## config.mk

```make
export PLATFORM = ihp-sg13g2
export DESIGN_NAME = pep_mmacc_boram_rd_ctrl
export DESIGN_NICKNAME = d
export VERILOG_FILES = /design/src/rtl/pep_mmacc_boram_rd_ctrl_pkg.sv /design/src/rtl/pep_mmacc_boram_credit.sv /design/src/rtl/pep_mmacc_boram_rd_ctrl.sv
export SDC_FILE = /design/constraint.sdc
export NUM_CORES = 1
export LEC_CHECK = 0
export BUFFER_PORTS_ARGS = -buffer_cell sg13g2_buf_2
export CORE_ASPECT_RATIO = 0.6
export CORE_MARGIN = 22
export CORE_UTILIZATION = 45
export DETAILED_ROUTE_END_ITERATION = 8
export GPL_TIMING_DRIVEN = 0
export PLACE_DENSITY_LB_ADDON = 0.08
export SYNTH_ARGS = -nofsm -noshare
export SYNTH_HDL_FRONTEND = slang
export SYNTH_HIERARCHICAL = 1
export SYNTH_SLANG_ARGS = --single-unit
```

## constraint.sdc

```tcl
create_clock -name clk -period 1.4 [get_ports clk]
set_input_delay 0.14 -clock clk [delete_from_list [all_inputs] [get_ports clk]]
set_output_delay 0.14 -clock clk [all_outputs]
set_load 0.02 [all_outputs]
```

## src/rtl/pep_mmacc_boram_rd_ctrl_pkg.sv

```systemverilog
// Shared types and constants for the mmacc body-RAM read scheduler.
// Contents: PID sizing, outstanding-read limit, FSM state enum, read command payload.
package pep_mmacc_boram_rd_ctrl_pkg;

    localparam int unsigned TOTAL_PBS_NB = 32;
    localparam int unsigned PID_W        = $clog2(TOTAL_PBS_NB);
    localparam int unsigned OUTSTD_MAX   = 4;
    localparam int unsigned OUTSTD_W     = $clog2(OUTSTD_MAX + 1);

    typedef logic [PID_W-1:0] pid_t;

    typedef enum logic [1:0] {
        ST_IDLE  = 2'd0,
        ST_REQ   = 2'd1,
        ST_STALL = 2'd2,
        ST_FLUSH = 2'd3
    } boram_rd_state_e;

    // Read command as presented to the body RAM.
    typedef struct packed {
        pid_t pid;
        logic parity;
    } boram_rd_cmd_t;

endpackage

```

## src/rtl/pep_mmacc_boram_credit.sv

```systemverilog
// Outstanding-read credit counter with sticky underflow flag.
// Ports: clk, a_rst_n; inc (read issued), dec (data returned);
//        cnt (registered count), cnt_nxt_c (next count, combinational),
//        err_underflow (sticky: dec seen while cnt==0).
module pep_mmacc_boram_credit #(
    parameter int unsigned MAX = 4,
    parameter int unsigned W   = $clog2(MAX + 1)
) (
    input  logic         clk,
    input  logic         a_rst_n,
    input  logic         inc,
    input  logic         dec,
    output logic [W-1:0] cnt,
    output logic [W-1:0] cnt_nxt_c,
    output logic         err_underflow
);

    logic dec_ok;
    logic underflow;

    // A return with nothing outstanding is an error and does not move the count.
    assign dec_ok    = dec && (cnt != '0);
    assign underflow = dec && (cnt == '0);

    always_comb begin
        cnt_nxt_c = cnt;
        case ({inc, dec_ok})
            2'b10:   cnt_nxt_c = cnt + W'(1);
            2'b01:   cnt_nxt_c = cnt - W'(1);
            default: cnt_nxt_c = cnt;
        endcase
    end

    always_ff @(posedge clk or negedge a_rst_n) begin
        if (!a_rst_n) begin
            cnt           <= '0;
            err_underflow <= 1'b0;
        end else begin
            cnt <= cnt_nxt_c;
            if (underflow) begin
                err_underflow <= 1'b1;
            end
        end
    end

endmodule

```

## src/rtl/pep_mmacc_boram_rd_ctrl.sv

```systemverilog
// Read-command scheduler in front of the mmacc body RAM.
// Accepts sample-extract read requests by PID, tracks a per-PID read parity,
// issues credit-limited read commands and sequences cache flushes so they only
// complete with no reads in flight.
// Ports: clk, a_rst_n; reset_cache (flush pulse); cmd_pid/cmd_vld/cmd_rdy (request,
//        cmd_rdy is combinational); boram_rd_pid/parity/vld/rdy (read command);
//        rdata_ack (one per returned read); outstd_cnt; flush_done (pulse);
//        err_underflow (sticky).
// Optional: PEP_MMACC_BORAM_RD_STATS_EN adds stat_rd_cnt and stat_stall_cycles.
module pep_mmacc_boram_rd_ctrl
    import pep_mmacc_boram_rd_ctrl_pkg::*;
(
    input  logic                clk,
    input  logic                a_rst_n,
    input  logic                reset_cache,
    input  logic [PID_W-1:0]    cmd_pid,
    input  logic                cmd_vld,
    output logic                cmd_rdy,
    output logic [PID_W-1:0]    boram_rd_pid,
    output logic                boram_rd_parity,
    output logic                boram_rd_vld,
    input  logic                boram_rd_rdy,
    input  logic                rdata_ack,
    output logic [OUTSTD_W-1:0] outstd_cnt,
    output logic                flush_done,
    output logic                err_underflow
`ifdef PEP_MMACC_BORAM_RD_STATS_EN
    ,
    output logic [31:0]         stat_rd_cnt,
    output logic [31:0]         stat_stall_cycles
`endif
);

    boram_rd_state_e         state_q;
    boram_rd_state_e         state_d;
    logic [TOTAL_PBS_NB-1:0] parity_q;
    logic                    flush_pend_q;
    logic [OUTSTD_W-1:0]     cnt_nxt;
    logic                    issue;
    logic                    credit_ok;
    logic                    rd_par_c;
    logic                    rdy_c;
    logic                    load;
    logic                    flush_fin;
    logic                    set_pend;
    logic                    clr_pend;

    assign issue     = boram_rd_vld && boram_rd_rdy;
    assign credit_ok = cnt_nxt < OUTSTD_W'(OUTSTD_MAX);
    // Bypass: a same-PID command loaded while the previous one issues sees the toggle.
    assign rd_par_c  = parity_q[cmd_pid] ^ (issue && (boram_rd_pid == cmd_pid));
    assign cmd_rdy   = rdy_c && a_rst_n;

    pep_mmacc_boram_credit #(
        .MAX (OUTSTD_MAX),
        .W   (OUTSTD_W)
    ) u_credit (
        .clk           (clk),
        .a_rst_n       (a_rst_n),
        .inc           (issue),
        .dec           (rdata_ack),
        .cnt           (outstd_cnt),
        .cnt_nxt_c     (cnt_nxt),
        .err_underflow (err_underflow)
    );

    // Next state, request acceptance and flush sequencing.
    always_comb begin
        state_d   = state_q;
        rdy_c     = 1'b0;
        load      = 1'b0;
        flush_fin = 1'b0;
        set_pend  = 1'b0;
        clr_pend  = 1'b0;
        case (state_q)
            ST_IDLE: begin
                rdy_c = !reset_cache;
                if (reset_cache) begin
                    if (cnt_nxt == '0) begin
                        flush_fin = 1'b1;
                    end else begin
                        state_d = ST_FLUSH;
                    end
                end else if (cmd_vld) begin
                    load    = 1'b1;
                    state_d = credit_ok ? ST_REQ : ST_STALL;
                end
            end
            ST_REQ: begin
                if (boram_rd_rdy) begin
                    // No new command once a flush is requested, so the flush follows this issue.
                    rdy_c = !reset_cache && !flush_pend_q && credit_ok;
                    if (cmd_vld && rdy_c) begin
                        load    = 1'b1;
                        state_d = ST_REQ;
                    end else if (reset_cache || flush_pend_q) begin
                        clr_pend = 1'b1;
                        state_d  = ST_FLUSH;
                    end else begin
                        state_d = ST_IDLE;
                    end
                end else begin
                    set_pend = reset_cache;
                end
            end
            ST_STALL: begin
                set_pend = reset_cache;
                if (credit_ok) begin
                    state_d = ST_REQ;
                end
            end
            ST_FLUSH: begin
                if (cnt_nxt == '0) begin
                    flush_fin = 1'b1;
                    state_d   = ST_IDLE;
                end
            end
            default: state_d = ST_IDLE;
        endcase
    end

    // State, command register, parity table and flush flags.
    always_ff @(posedge clk or negedge a_rst_n) begin
        if (!a_rst_n) begin
            state_q         <= ST_IDLE;
            parity_q        <= '0;
            flush_pend_q    <= 1'b0;
            boram_rd_vld    <= 1'b0;
            boram_rd_pid    <= '0;
            boram_rd_parity <= 1'b0;
            flush_done      <= 1'b0;
        end else begin
            state_q      <= state_d;
            boram_rd_vld <= (state_d == ST_REQ);
            flush_done   <= flush_fin;
            if (load) begin
                boram_rd_pid    <= cmd_pid;
                boram_rd_parity <= rd_par_c;
            end
            if (flush_fin) begin
                parity_q <= '0;
            end else if (issue) begin
                parity_q[boram_rd_pid] <= ~parity_q[boram_rd_pid];
            end
            if (clr_pend) begin
                flush_pend_q <= 1'b0;
            end else if (set_pend) begin
                flush_pend_q <= 1'b1;
            end
        end
    end

`ifdef PEP_MMACC_BORAM_RD_STATS_EN
    // Issued-read count (wrapping) and stall-cycle count (saturating).
    always_ff @(posedge clk or negedge a_rst_n) begin
        if (!a_rst_n) begin
            stat_rd_cnt       <= '0;
            stat_stall_cycles <= '0;
        end else if (flush_fin) begin
            stat_rd_cnt       <= '0;
            stat_stall_cycles <= '0;
        end else begin
            if (issue) begin
                stat_rd_cnt <= stat_rd_cnt + 32'd1;
            end
            if ((state_q == ST_STALL) && (stat_stall_cycles != '1)) begin
                stat_stall_cycles <= stat_stall_cycles + 32'd1;
            end
        end
    end
`endif

endmodule

```

# [Word level (Yosys, flattened, before mapping)]
# Index checks and enable logic that the tools add are counted.
[classes] n_lt_le_gt_ge=4 reduce_logical=18 n_eq_ne=7 muxes=38 bitwise_logic=2 add_sub_neg=2
[ops] cell="32-bit two-way mux" n=2
[ops] cell="32-bit bitwise mux" n=1
[ops] cell="2-bit two-way mux" n=9
[ops] cell="1-bit two-way mux" n=17
[ops] cell="5-bit by 6-bit less-than comparator with 1-bit output, second input constant" n=2
[ops] cell="1-bit binary-select mux with 5-bit select" n=2
[ops] cell="1-bit logical AND" n=9
[ops] cell="1-bit one-hot mux with 2 select lines" n=4
[ops] cell="2-bit one-hot mux with 4 select lines" n=1
[ops] cell="2-bit by 1-bit == test with 1-bit output, second input constant" n=3
[ops] cell="2-bit == test, second input constant" n=3
[ops] cell="3-bit zero test" n=2
[ops] cell="3-bit one-hot mux with 2 select lines" n=1
[ops] cell="1-bit demux with 5-bit select" n=1
[ops] cell="5-bit == test" n=1
[ops] cell="5-bit by 1-bit >= comparator with 1-bit output, second input constant" n=1
[ops] cell="2-bit nonzero test" n=2
[ops] cell="3-bit by 1-bit adder with 3-bit output, second input constant" n=1
[ops] cell="3-bit less-than comparator, second input constant" n=1
[ops] cell="3-bit nonzero test" n=1
[ops] cell="3-bit by 1-bit subtractor with 3-bit output, second input constant" n=1
[ops] cell="1-bit zero test" n=2
[ops] cell="2-bit zero test" n=1
[ops] cell="1-bit logical OR" n=1
[ops] cell="2 further kinds" n=2
[totals] out_inout_bits=13 ff_bits=47 elab_cells=80

# [Depth between registers and ports, before layout]
# Gate-level depths: netlist of run 1.
[logic_depth] ltp_word=11 mapped_depth=10

# [Modules after synthesis]
# The synthesis of run 1 kept the hierarchy.
[by_module_without_submodules] mod="pep_mmacc_boram_rd_ctrl" n_inst=1 area_each_um2=5190.7 cells_each=324 seq_area_each_um2=2106.5
[by_module_without_submodules] mod="pep_mmacc_boram_credit" n_inst=1 area_each_um2=420.9 cells_each=27 seq_area_each_um2=196.0

# [Least setup slack after synthesis of run 1]
# OpenSTA, ideal clock, no wires.
[synth_path] kind="register -> register" startpoint="reg boram_rd_vld" endpoint="reg boram_rd_pid[1]" stages_incl_launch_ff=10 setup_slack_ps=-93 t_arrival_ps=1373 setup_time_ps=120 t_required_ps=1280 path_cell_list="dfrbpq_1 and2_1 nand3_1 mux2_1 and2_1 o21ai_1 inv_1 nor3_1 nand2_1 mux2_1"
[synth_between] elab_chain_len=9 elab_cells_between_ends=10 cone_classes="order compare: 1; eq/ne: 2; mux: 4; reduce/logical: 3"
[synth_rtl] element="start: declaration" line_no="pep_mmacc_boram_rd_ctrl.sv:21" rtl="output logic boram_rd_vld,"
[synth_rtl] element="start signal: assignment" line_no="pep_mmacc_boram_rd_ctrl.sv:134" rtl="boram_rd_vld <= (state_d == ST_REQ);"
[synth_rtl] element="1-bit logical AND (*)" line_no="pep_mmacc_boram_rd_ctrl.sv:48" rtl="assign issue = boram_rd_vld && boram_rd_rdy;"
[synth_rtl] element="via issue" line_no="pep_mmacc_boram_rd_ctrl.sv:39" rtl="logic issue;"
[synth_rtl] element="2-bit by 1-bit == test with 1-bit output / 2-bit == test (equally long branches)" line_no="pep_mmacc_boram_credit.sv:27" rtl="case ({inc, dec_ok})"
[synth_rtl] element="3-bit one-hot mux with 2 select lines (*)" line_no="pep_mmacc_boram_credit.sv:27"
[synth_rtl] element="via cnt_nxt[2]" line_no="pep_mmacc_boram_rd_ctrl.sv:38" rtl="logic [OUTSTD_W-1:0] cnt_nxt;"
[synth_rtl] element="3-bit less-than comparator (*)" line_no="pep_mmacc_boram_rd_ctrl.sv:49" rtl="assign credit_ok = cnt_nxt < OUTSTD_W'(OUTSTD_MAX);"
[synth_rtl] element="1-bit logical AND (*)" line_no="pep_mmacc_boram_rd_ctrl.sv:92" rtl="rdy_c = !reset_cache && !flush_pend_q && credit_ok;"
[synth_rtl] element="1-bit logical AND (*)" line_no="pep_mmacc_boram_rd_ctrl.sv:93" rtl="if (cmd_vld && rdy_c) begin"
[synth_rtl] element="1-bit two-way mux (*)" line_no="pep_mmacc_boram_rd_ctrl.sv:93"
[synth_rtl] element="1-bit two-way mux (*)" line_no="pep_mmacc_boram_rd_ctrl.sv:90" rtl="if (boram_rd_rdy) begin"
[synth_rtl] element="1-bit one-hot mux with 2 select lines (*)" line_no="pep_mmacc_boram_rd_ctrl.sv:75" rtl="case (state_q)"
[synth_rtl] element="end signal: assignment" line_no="pep_mmacc_boram_rd_ctrl.sv:137" rtl="boram_rd_pid <= cmd_pid;"
[synth_rtl] element="end: declaration" line_no="pep_mmacc_boram_rd_ctrl.sv:19" rtl="output logic [PID_W-1:0] boram_rd_pid,"
# The timed path passes the listed nets; every way through them passes the cells marked *.
# A chain may end at the register's enable or synchronous reset.

# [Worst setup path in the final report of run 1]
[layout_path] startpoint="reg boram_rd_pid[0]" endpoint="reg parity_q[21]"
[layout_between] elab_chain_len=7 elab_cells_between_ends=11 cone_classes="order compare: 2; mux: 7; bitwise: 1; reduce/logical: 1"
[layout_rtl] element="5-bit by 6-bit less-than comparator with 1-bit output (not written as such) / 5-bit by 1-bit >= comparator with 1-bit output (equally long branches)" line_no="pep_mmacc_boram_rd_ctrl.sv:143" rtl="parity_q[boram_rd_pid] <= ~parity_q[boram_rd_pid];"
[layout_rtl] element="1-bit logical AND (not written as such)" line_no="pep_mmacc_boram_rd_ctrl.sv:143"
[layout_rtl] element="1-bit two-way mux (not written as such)" line_no="pep_mmacc_boram_rd_ctrl.sv:143"
[layout_rtl] element="1-bit demux with 5-bit select" line_no="pep_mmacc_boram_rd_ctrl.sv:143"
[layout_rtl] element="32-bit bitwise mux (*)" line_no="pep_mmacc_boram_rd_ctrl.sv:143"
[layout_rtl] element="32-bit two-way mux (*)" line_no="pep_mmacc_boram_rd_ctrl.sv:142" rtl="end else if (issue) begin"
[layout_rtl] element="32-bit two-way mux (*)" line_no="pep_mmacc_boram_rd_ctrl.sv:140" rtl="if (flush_fin) begin"
[layout_rtl] element="end signal: indexed assignment" line_no="pep_mmacc_boram_rd_ctrl.sv:143"
[layout_rtl] element="end: declaration" line_no="pep_mmacc_boram_rd_ctrl.sv:36" rtl="logic [TOTAL_PBS_NB-1:0] parity_q;"
# Mark *: on every way between the ends. The rest lies on a longest branch, timed or not. The select of a mux whose other input is x is not followed.

==> results.py, run 1 <==
metrics = {
    "status": {
        "outcome": "complete, but fails checks",
        "failed_checks": "setup timing",
    },
    "die": {
        "dieHeight_um": 131,
        "die_w_um": 188,
        "die_area_mm2": 0.0246,
        "ioPinCount": 24,
        "rows": 22,
        "starting_density_of_the_core_pct": 46.9,
        "tap-cell-count": 0,
        "core_region_area_mm2": 0.0120,
    },
    "routing": {
        "drt_pre_antenna_iters": 4,
        "detailroute.wirelength.metal4_um": 640,
        "drt-metal2-wl_um": 6160,
        "top_layer": "Metal5",
        "number_of_remaining_drc_errors": 0,
        "detailroute.via_count": 2893,
        "vias_per_cell": 6.55,
        "wl_metal3_um": 7590,
        "initialDrtViolationCount": 141,
        "routed_wirelength_um": 14500,
        "remaining_number_of_nets_flagged_by_the_antenna_check_after_routing": 0,
        "routedWlPerCell_um": 32.9,
    },
    "timing": {
        "finalHoldViolations": 0,
        "slack_of_the_critical_path_ns": -0.170,
        "final.min_clock_period_ns": 1.57,
        "fanout_violations": 0,
        "clock-skew-final_ns": 0.00515,
        "max_slew_margin_pct": 89.5,
        "grt_setup_unrepaired": "true",
        "worst_slew_pin_slew_ns": 0.264,
        "finalCritPeriodShare_pct": 112,
        "final_max_slew_viol_count": 0,
        "timing.fmax_ghz": 0.637,
        "finalSetupViolCount": 43,
    },
    "layout": {
        "final_cell_count_no_fill": 442,
        "final_net_count": 454,
        "stdcell_area_mm2": 0.00720,
        "most-common-layout-cells": "sg13g2_o21ai_1 (46), sg13g2_dfrbpq_1 (44), sg13g2_buf_1 (40), sg13g2_buf_2 (38), sg13g2_nor2_1 (36)",
        "antennaDiodeCount": 0,
        "final_common_cell": "sg13g2_o21ai_1",
        "layout-area-overhead-vs-synth_pct": 28.4,
        "layout-drive-gt1-share_pct": 30.8,
    },
    "pwr": {
        "fin_total_pwr_mw": 7.08,
        "static-leakage-power_nw": 356,
        "power.ir.vdd_worst_mv": 11.5,
        "cellPowerDensity_mw_per_mm2": 983,
    },
    "grt": {
        "grt_start_max_net_pins": 9,
        "wire_length_of_the_first_global_routing_pass_um": 21800,
        "grt.overflow.total": 0,
        "antenna_violations_before_repair": 0,
        "number_of_global_route_vias_before_repair": 3160,
        "global_route.usage.total_pct": 7.90,
    },
    "cts": {
        "cts-htree-levels": 3,
        "clock_latency_at_the_later_pin_of_the_worst_skew_pair_ns": 0.18,
        "cts_made_buffers": 9,
        "clk_transition_reported_paths_ns": 0.03,
        "cts-root-buf": "sg13g2_buf_8",
        "cts.hold.buffers_added": 0,
        "cts_tree": "done",
        "max-clock-path-buffers": 2,
        "cts.sinks": 47,
    },
    "synth": {
        "synth_top_flop_cell": "sg13g2_dfrbpq_1",
        "synth-seq-cells": 47,
        "synthDistinctLibCells": 31,
        "synth_warnings": 4,
        "post_synth_inst_count": 351,
        "postSynthNetCount": 362,
        "netlist_area_mm2": 0.00561,
        "yosysSeqAreaShare_pct": 41.0,
        "average_cell_area_after_synthesis_um2": 16.0,
    },
    "critical_path": {
        "start_kind": "flip-flop",
        "timing.critical_path.to_type": "flip-flop",
        "worstSetupEndpoint": "parity_q[21]$_DFFE_PN0P_",
        "timing.critical_path.fanout_max": 7,
        "setup.reg_to_reg.worst_slack_ns": -0.17,
        "reg2reg_from": "boram_rd_pid[0]$_DFFE_PN0P_",
        "worst-endpoint-required_ns": 1.45,
        "worst_setup_path_category": "reg -> reg",
        "cp.arrival_ns": 1.62,
        "worst_setup_path_startpoint": "boram_rd_pid[0]$_DFFE_PN0P_",
        "rr_endpoint": "parity_q[21]$_DFFE_PN0P_",
        "worstRegToRegCells": 10,
    },
    "placed_design": {
        "dpl_cell_area_mm2": 0.00605,
        "buffer_ports.inserted": 20,
        "post-place-cells": 404,
        "globalplace.congestion": 0.494,
        "post-dp-hpwl_um": 10300,
    },
    "hold_path": {
        "timing.hold.worst.class": "in -> reg",
    },
    "run": {
        "cap_violations": 0,
    },
}
[report_power, final]
group	total, mW	switching, mW	internal, mW
clock network	0.830	0.355	0.475
registers	2.61	0.213	2.40
logic	3.64	1.65	1.99
total	7.08	2.22	4.86
[flip-flops by register name, indices dropped and copies added, names as in the netlist]
signal	flops
flush_pend_q	1
u_credit/err_underflow	1
boram_rd_pid	5
flush_done	1
state_q	2
boram_rd_vld	1
parity_q	32
u_credit/cnt	3
boram_rd_parity	1
[critical path, cell delays in order (launching register included)]
cell and delay (ns):
sg13g2_dfrbpq_2 0.22, sg13g2_buf_16 0.09, sg13g2_buf_16 0.07, sg13g2_mux4_1 0.25, sg13g2_a22oi_1 0.10, sg13g2_and4_1 0.18
sg13g2_buf_8 0.09, sg13g2_buf_16 0.07, sg13g2_buf_16 0.07, sg13g2_nand4_1 0.18, sg13g2_a21oi_2 0.10
[final cells by class]
class	count	area [um^2]
Multi-Input combinational cell	265	3080
Timing Repair Buffer	90	1220
Clock inverter	1	5.44
Sequential cell	47	2310
Inverter	9	49.0
Clock buffer	9	212
Buffer	21	328
Fill cell	624	4770
[worst min path at each step]
stage | from | to | slack [ns] | cells after the start
floorplan | a_rst_n | boram_rd_parity$_DFFE_PN0P_ | 0.24 | 0
global placement | u_credit/err_underflow$_DFFE_PN0P_ | u_credit/err_underflow$_DFFE_PN0P_ | 0.30 | 1
detailed placement | u_credit/err_underflow$_DFFE_PN0P_ | u_credit/err_underflow$_DFFE_PN0P_ | 0.30 | 1
CTS | reset_cache | flush_pend_q$_DFFE_PN0P_ | 0.19 | 3
global route | reset_cache | flush_pend_q$_DFFE_PN0P_ | 0.19 | 3
finish | reset_cache | flush_pend_q$_DFFE_PN0P_ | 0.20 | 3
[synthesized netlist by cell type (8+ instances only)]
cell type / n / area [um^2]
sg13g2_a21oi_1: 33 / 299
sg13g2_a22oi_1: 9 / 97.6
sg13g2_and2_1: 8 / 72.6
sg13g2_buf_1: 17 / 123
sg13g2_dfrbpq_1: 47 / 2300
sg13g2_inv_1: 9 / 49.0
sg13g2_mux2_1: 23 / 417
sg13g2_mux4_1: 8 / 305
sg13g2_nand2_1: 34 / 247
sg13g2_nand2b_1: 12 / 109
sg13g2_nand4_1: 8 / 87.1
sg13g2_nor2_1: 37 / 269
sg13g2_nor2b_1: 11 / 99.8
sg13g2_nor3_1: 8 / 72.6
sg13g2_o21ai_1: 46 / 417
[through the flow]
step	TNS, ns	utilization (%)	setup WS [ns]	hold WS (ns)
2_1_floorplan	-0.0316	-	-0.00158	0.237
5_1_grt	-7.47	60.2	-0.248	0.191
6_report	-3.33	60.2	-0.170	0.202
4_1_cts	-3.56	59.7	-0.144	0.194
3_5_place_dp	-19.24	50.5	-0.656	0.299
3_3_place_gp	-9.99	48.5	-0.311	0.297
[kinds of logic after synthesis]
group | count (synthesis) | synth area share, %
buf+inv | 39 | 8.44
simple gates | 137 | 20.9
compound gates | 90 | 15.0
mux | 31 | 12.9
xor+xnor | 7 | 1.81
flops | 47 | 41.0
[layer usage]
metal | track usage, % | up-vias
Metal2 | 16.2 | 1329
Metal5 | 0.155 | -
Metal3 | 15.1 | 93
Metal4 | 0.145 | 13
Metal1 | - | 1458
[what timing repair did]
item / 4_1_cts / 5_1_grt
pin swaps: 19 / 12
gates resized for setup: 96 / 39
endpoints found under the setup margin: 43 / 43
endpoints found under the hold margin: 0 / 0
setup buffers: 35 / 5
Power figures use the tool's default switching activity.
==> inputs of run 2 (changes only) <==
==> constraint.sdc (replaced) <==
create_clock -name clk -period 1.9 [get_ports clk]
set_input_delay 0.19 -clock clk [delete_from_list [all_inputs] [get_ports clk]]
set_output_delay 0.19 -clock clk [all_outputs]
set_load 0.02 [all_outputs]
==> run 2 against run 1 <==
Net effect:
- the flow now finishes without violations
- clock power fell by 26%
- cell count fell by 5.4%
- sequential share of layout area rose by 4.5 points
==> results.py, run 2 (synthesized netlist as in run 1, its figures left out) <==
metrics = {
    "die": {
        "rows": 22,
        "die_area_mm2": 0.0246,
        "starting_density_of_the_core_pct": 46.9,
        "core_region_area_mm2": 0.0120,
        "dieHeight_um": 131,
        "ioPinCount": 24,
        "die_w_um": 188,
        "tap-cell-count": 0,
    },
    "run": {
        "cap_violations": 0,
    },
    "grt": {
        "antenna_violations_before_repair": 0,
        "wire_length_of_the_first_global_routing_pass_um": 20300,
        "number_of_global_route_vias_before_repair": 2985,
        "grt_start_max_net_pins": 9,
        "grt.overflow.total": 0,
        "global_route.usage.total_pct": 7.36,
    },
    "hold_path": {
        "min_delay_path_depth": 2,
        "worst_hold_startpoint": "cmd_pid[3]",
        "timing.hold.worst.class": "in -> reg",
        "timing.hold.worst_endpoint": "boram_rd_pid[3]$_DFFE_PN0P_",
    },
    "placed_design": {
        "globalplace.congestion": 0.485,
        "buffer_ports.inserted": 20,
        "post-dp-hpwl_um": 10400,
    },
    "cts": {
        "cts-htree-levels": 3,
        "clk_transition_reported_paths_ns": 0.03,
        "cts.hold.buffers_added": 0,
        "max-clock-path-buffers": 2,
        "cts_made_buffers": 9,
        "cts-root-buf": "sg13g2_buf_8",
        "cts.sinks": 47,
        "cts_tree": "done",
        "clock_latency_at_the_later_pin_of_the_worst_skew_pair_ns": 0.18,
    },
    "layout": {
        "registers.top_by_ff_count": "parity_q",
        "n_fill_cell": 681,
        "largest_reg_flops": 32,
        "register_area_mm2": 0.00231,
        "final_common_cell": "sg13g2_o21ai_1",
        "multi_input_comb_area_mm2": 0.00284,
        "final_core_utilization_pct": 52.7,
        "antennaDiodeCount": 0,
        "most-common-layout-cells": "sg13g2_o21ai_1 (46), sg13g2_dfrbpq_1 (45), sg13g2_buf_1 (44), sg13g2_nor2_1 (37), sg13g2_nand2_1 (34)",
        "layout-drive-gt1-share_pct": 13.4,
        "final_net_count": 430,
        "largest_registers": "parity_q x32, boram_rd_pid x5, u_credit/cnt x3",
        "layout-area-overhead-vs-synth_pct": 12.5,
    },
    "pwr": {
        "cellPowerDensity_mw_per_mm2": 697,
        "p_sw_mw": 1.39,
        "static-leakage-power_nw": 389,
        "fin_total_pwr_mw": 4.40,
        "switching_part_of_the_total_power_pct": 31.7,
        "power_frac_seq_pct": 43.8,
        "power.share.clock_pct": 13.9,
        "p_comb_share_pct": 42.3,
        "power.ir.vdd_worst_mv": 6.75,
        "p_int_mw": 3.01,
    },
    "routing": {
        "initialDrtViolationCount": 159,
        "wl_metal3_um": 7170,
        "number_of_remaining_drc_errors": 0,
        "detailroute.wirelength.metal4_um": 495,
        "vias_per_cell": 6.76,
        "routed_wirelength_um": 13300,
        "routedWlPerCell_um": 31.8,
        "detailroute.via_count": 2824,
        "remaining_number_of_nets_flagged_by_the_antenna_check_after_routing": 0,
        "drt-metal2-wl_um": 5600,
        "drt_pre_antenna_iters": 4,
    },
    "critical_path": {
        "timing.critical_path.fanout_max": 8,
        "start_kind": "flip-flop",
        "worst-endpoint-required_ns": 1.95,
        "critical_path.max_stage_delay_ns": 0.24,
        "worstRegToRegCells": 11,
        "crit_family": "buffers and inverters",
        "path_buf_inv": 6,
        "critical_path.slowest_cell": "sg13g2_mux4_1",
        "rr_endpoint": "parity_q[5]$_DFFE_PN0P_",
        "timing.critical_path.to_type": "flip-flop",
        "worst_path_cell_trace": "buf_16 > buf_16 > buf_4 > mux4_1 > a22oi_1 > and4_1 > buf_8 > buf_16 > buf_2 > nand4_1 > a21oi_1",
        "cp_common_cell": "sg13g2_buf_16",
        "worst_setup_path_category": "reg -> reg",
        "cp.arrival_ns": 1.83,
        "reg2reg_from": "boram_rd_pid[0]$_DFFE_PN0P_",
        "setup.reg_to_reg.worst_slack_ns": 0.12,
    },
    "status": {
        "outcome": "finished clean",
    },
    "timing": {
        "timing.fmax_ghz": 0.562,
        "finalHoldViolations": 0,
        "final_max_slew_viol_count": 0,
        "final.min_clock_period_ns": 1.78,
        "clock-skew-final_ns": 0.00270,
        "worst_slew_pin_slew_ns": 0.363,
        "grt_setup_unrepaired": "false",
        "finalSetupViolCount": 0,
        "fanout_violations": 0,
        "finalCritPeriodShare_pct": 93.7,
        "fin_setup_tns_ns": 0,
        "max_slew_margin_pct": 85.5,
    },
}
==> run 2: cell type report <==
cell class / count / share of cell area (%)
multi-input cells: 265 / 45.0
flip-flops and latches: 47 / 36.5
repair buffers: 59 / 7.73
plain buffers: 28 / 6.49
clock buffers: 9 / 3.36
inverters: 9 / 0.776
clock inverters: 1 / 0.0862
==> run 2: power by group through the flow <==
| stage | Sequential [mW] | Combinational (mW) | Clock (mW) |
|---|---|---|---|
| after detailed placement | 1.93 | 1.81 | 0 |
| after floorplan | 1.95 | 1.23 | 0 |
| after global routing | 1.95 | 2.01 | 0.652 |
| final | 1.93 | 1.86 | 0.613 |
| after CTS | 1.92 | 1.82 | 0.624 |
| after global placement | 1.95 | 1.67 | 0 |
==> run 2: repair_timing <==
item                                    CTS  global route
resized for setup                         4            10
setup buffers                             0             5
pin swaps                                 1             2
endpoints found under the setup margin   21            25
==> run 2: worst max path at each step <==
stage / start / endpoint / cells past startpoint
floorplan: boram_rd_vld$_DFF_PN0_ / boram_rd_pid[1]$_DFFE_PN0P_ / 9
global placement: boram_rd_rdy / parity_q[23]$_DFFE_PN0P_ / 10
detailed placement: boram_rd_pid[0]$_DFFE_PN0P_ / parity_q[5]$_DFFE_PN0P_ / 11
CTS: boram_rd_vld$_DFF_PN0_ / parity_q[5]$_DFFE_PN0P_ / 11
global route: boram_rd_vld$_DFF_PN0_ / boram_rd_pid[4]$_DFFE_PN0P_ / 10
finish: boram_rd_pid[0]$_DFFE_PN0P_ / parity_q[5]$_DFFE_PN0P_ / 11
==> run 2: per-layer routing <==
metal | global-route usage [%] | share of wire (%)
Metal2 | 15.1 | 42
Metal3 | 14.3 | 54
Metal4 | 0 | 3.7
Metal5 | 0 | 0.27
==> run 2: per-stage QoR <==
stage / instance area (um^2) / instances / hold WS (ns) / setup slack, ns
2_1_floorplan: 5610 / 351 / 0.287 / 0.407
3_3_place_gp: 5790 / 371 / 0.296 / 0.0431
3_5_place_dp: 6040 / 405 / 0.301 / -0.137
4_1_cts: 6270 / 415 / 0.231 / 0.0184
5_1_grt: 6310 / 418 / 0.242 / 0.0120
6_report: 6310 / 418 / 0.247 / 0.119
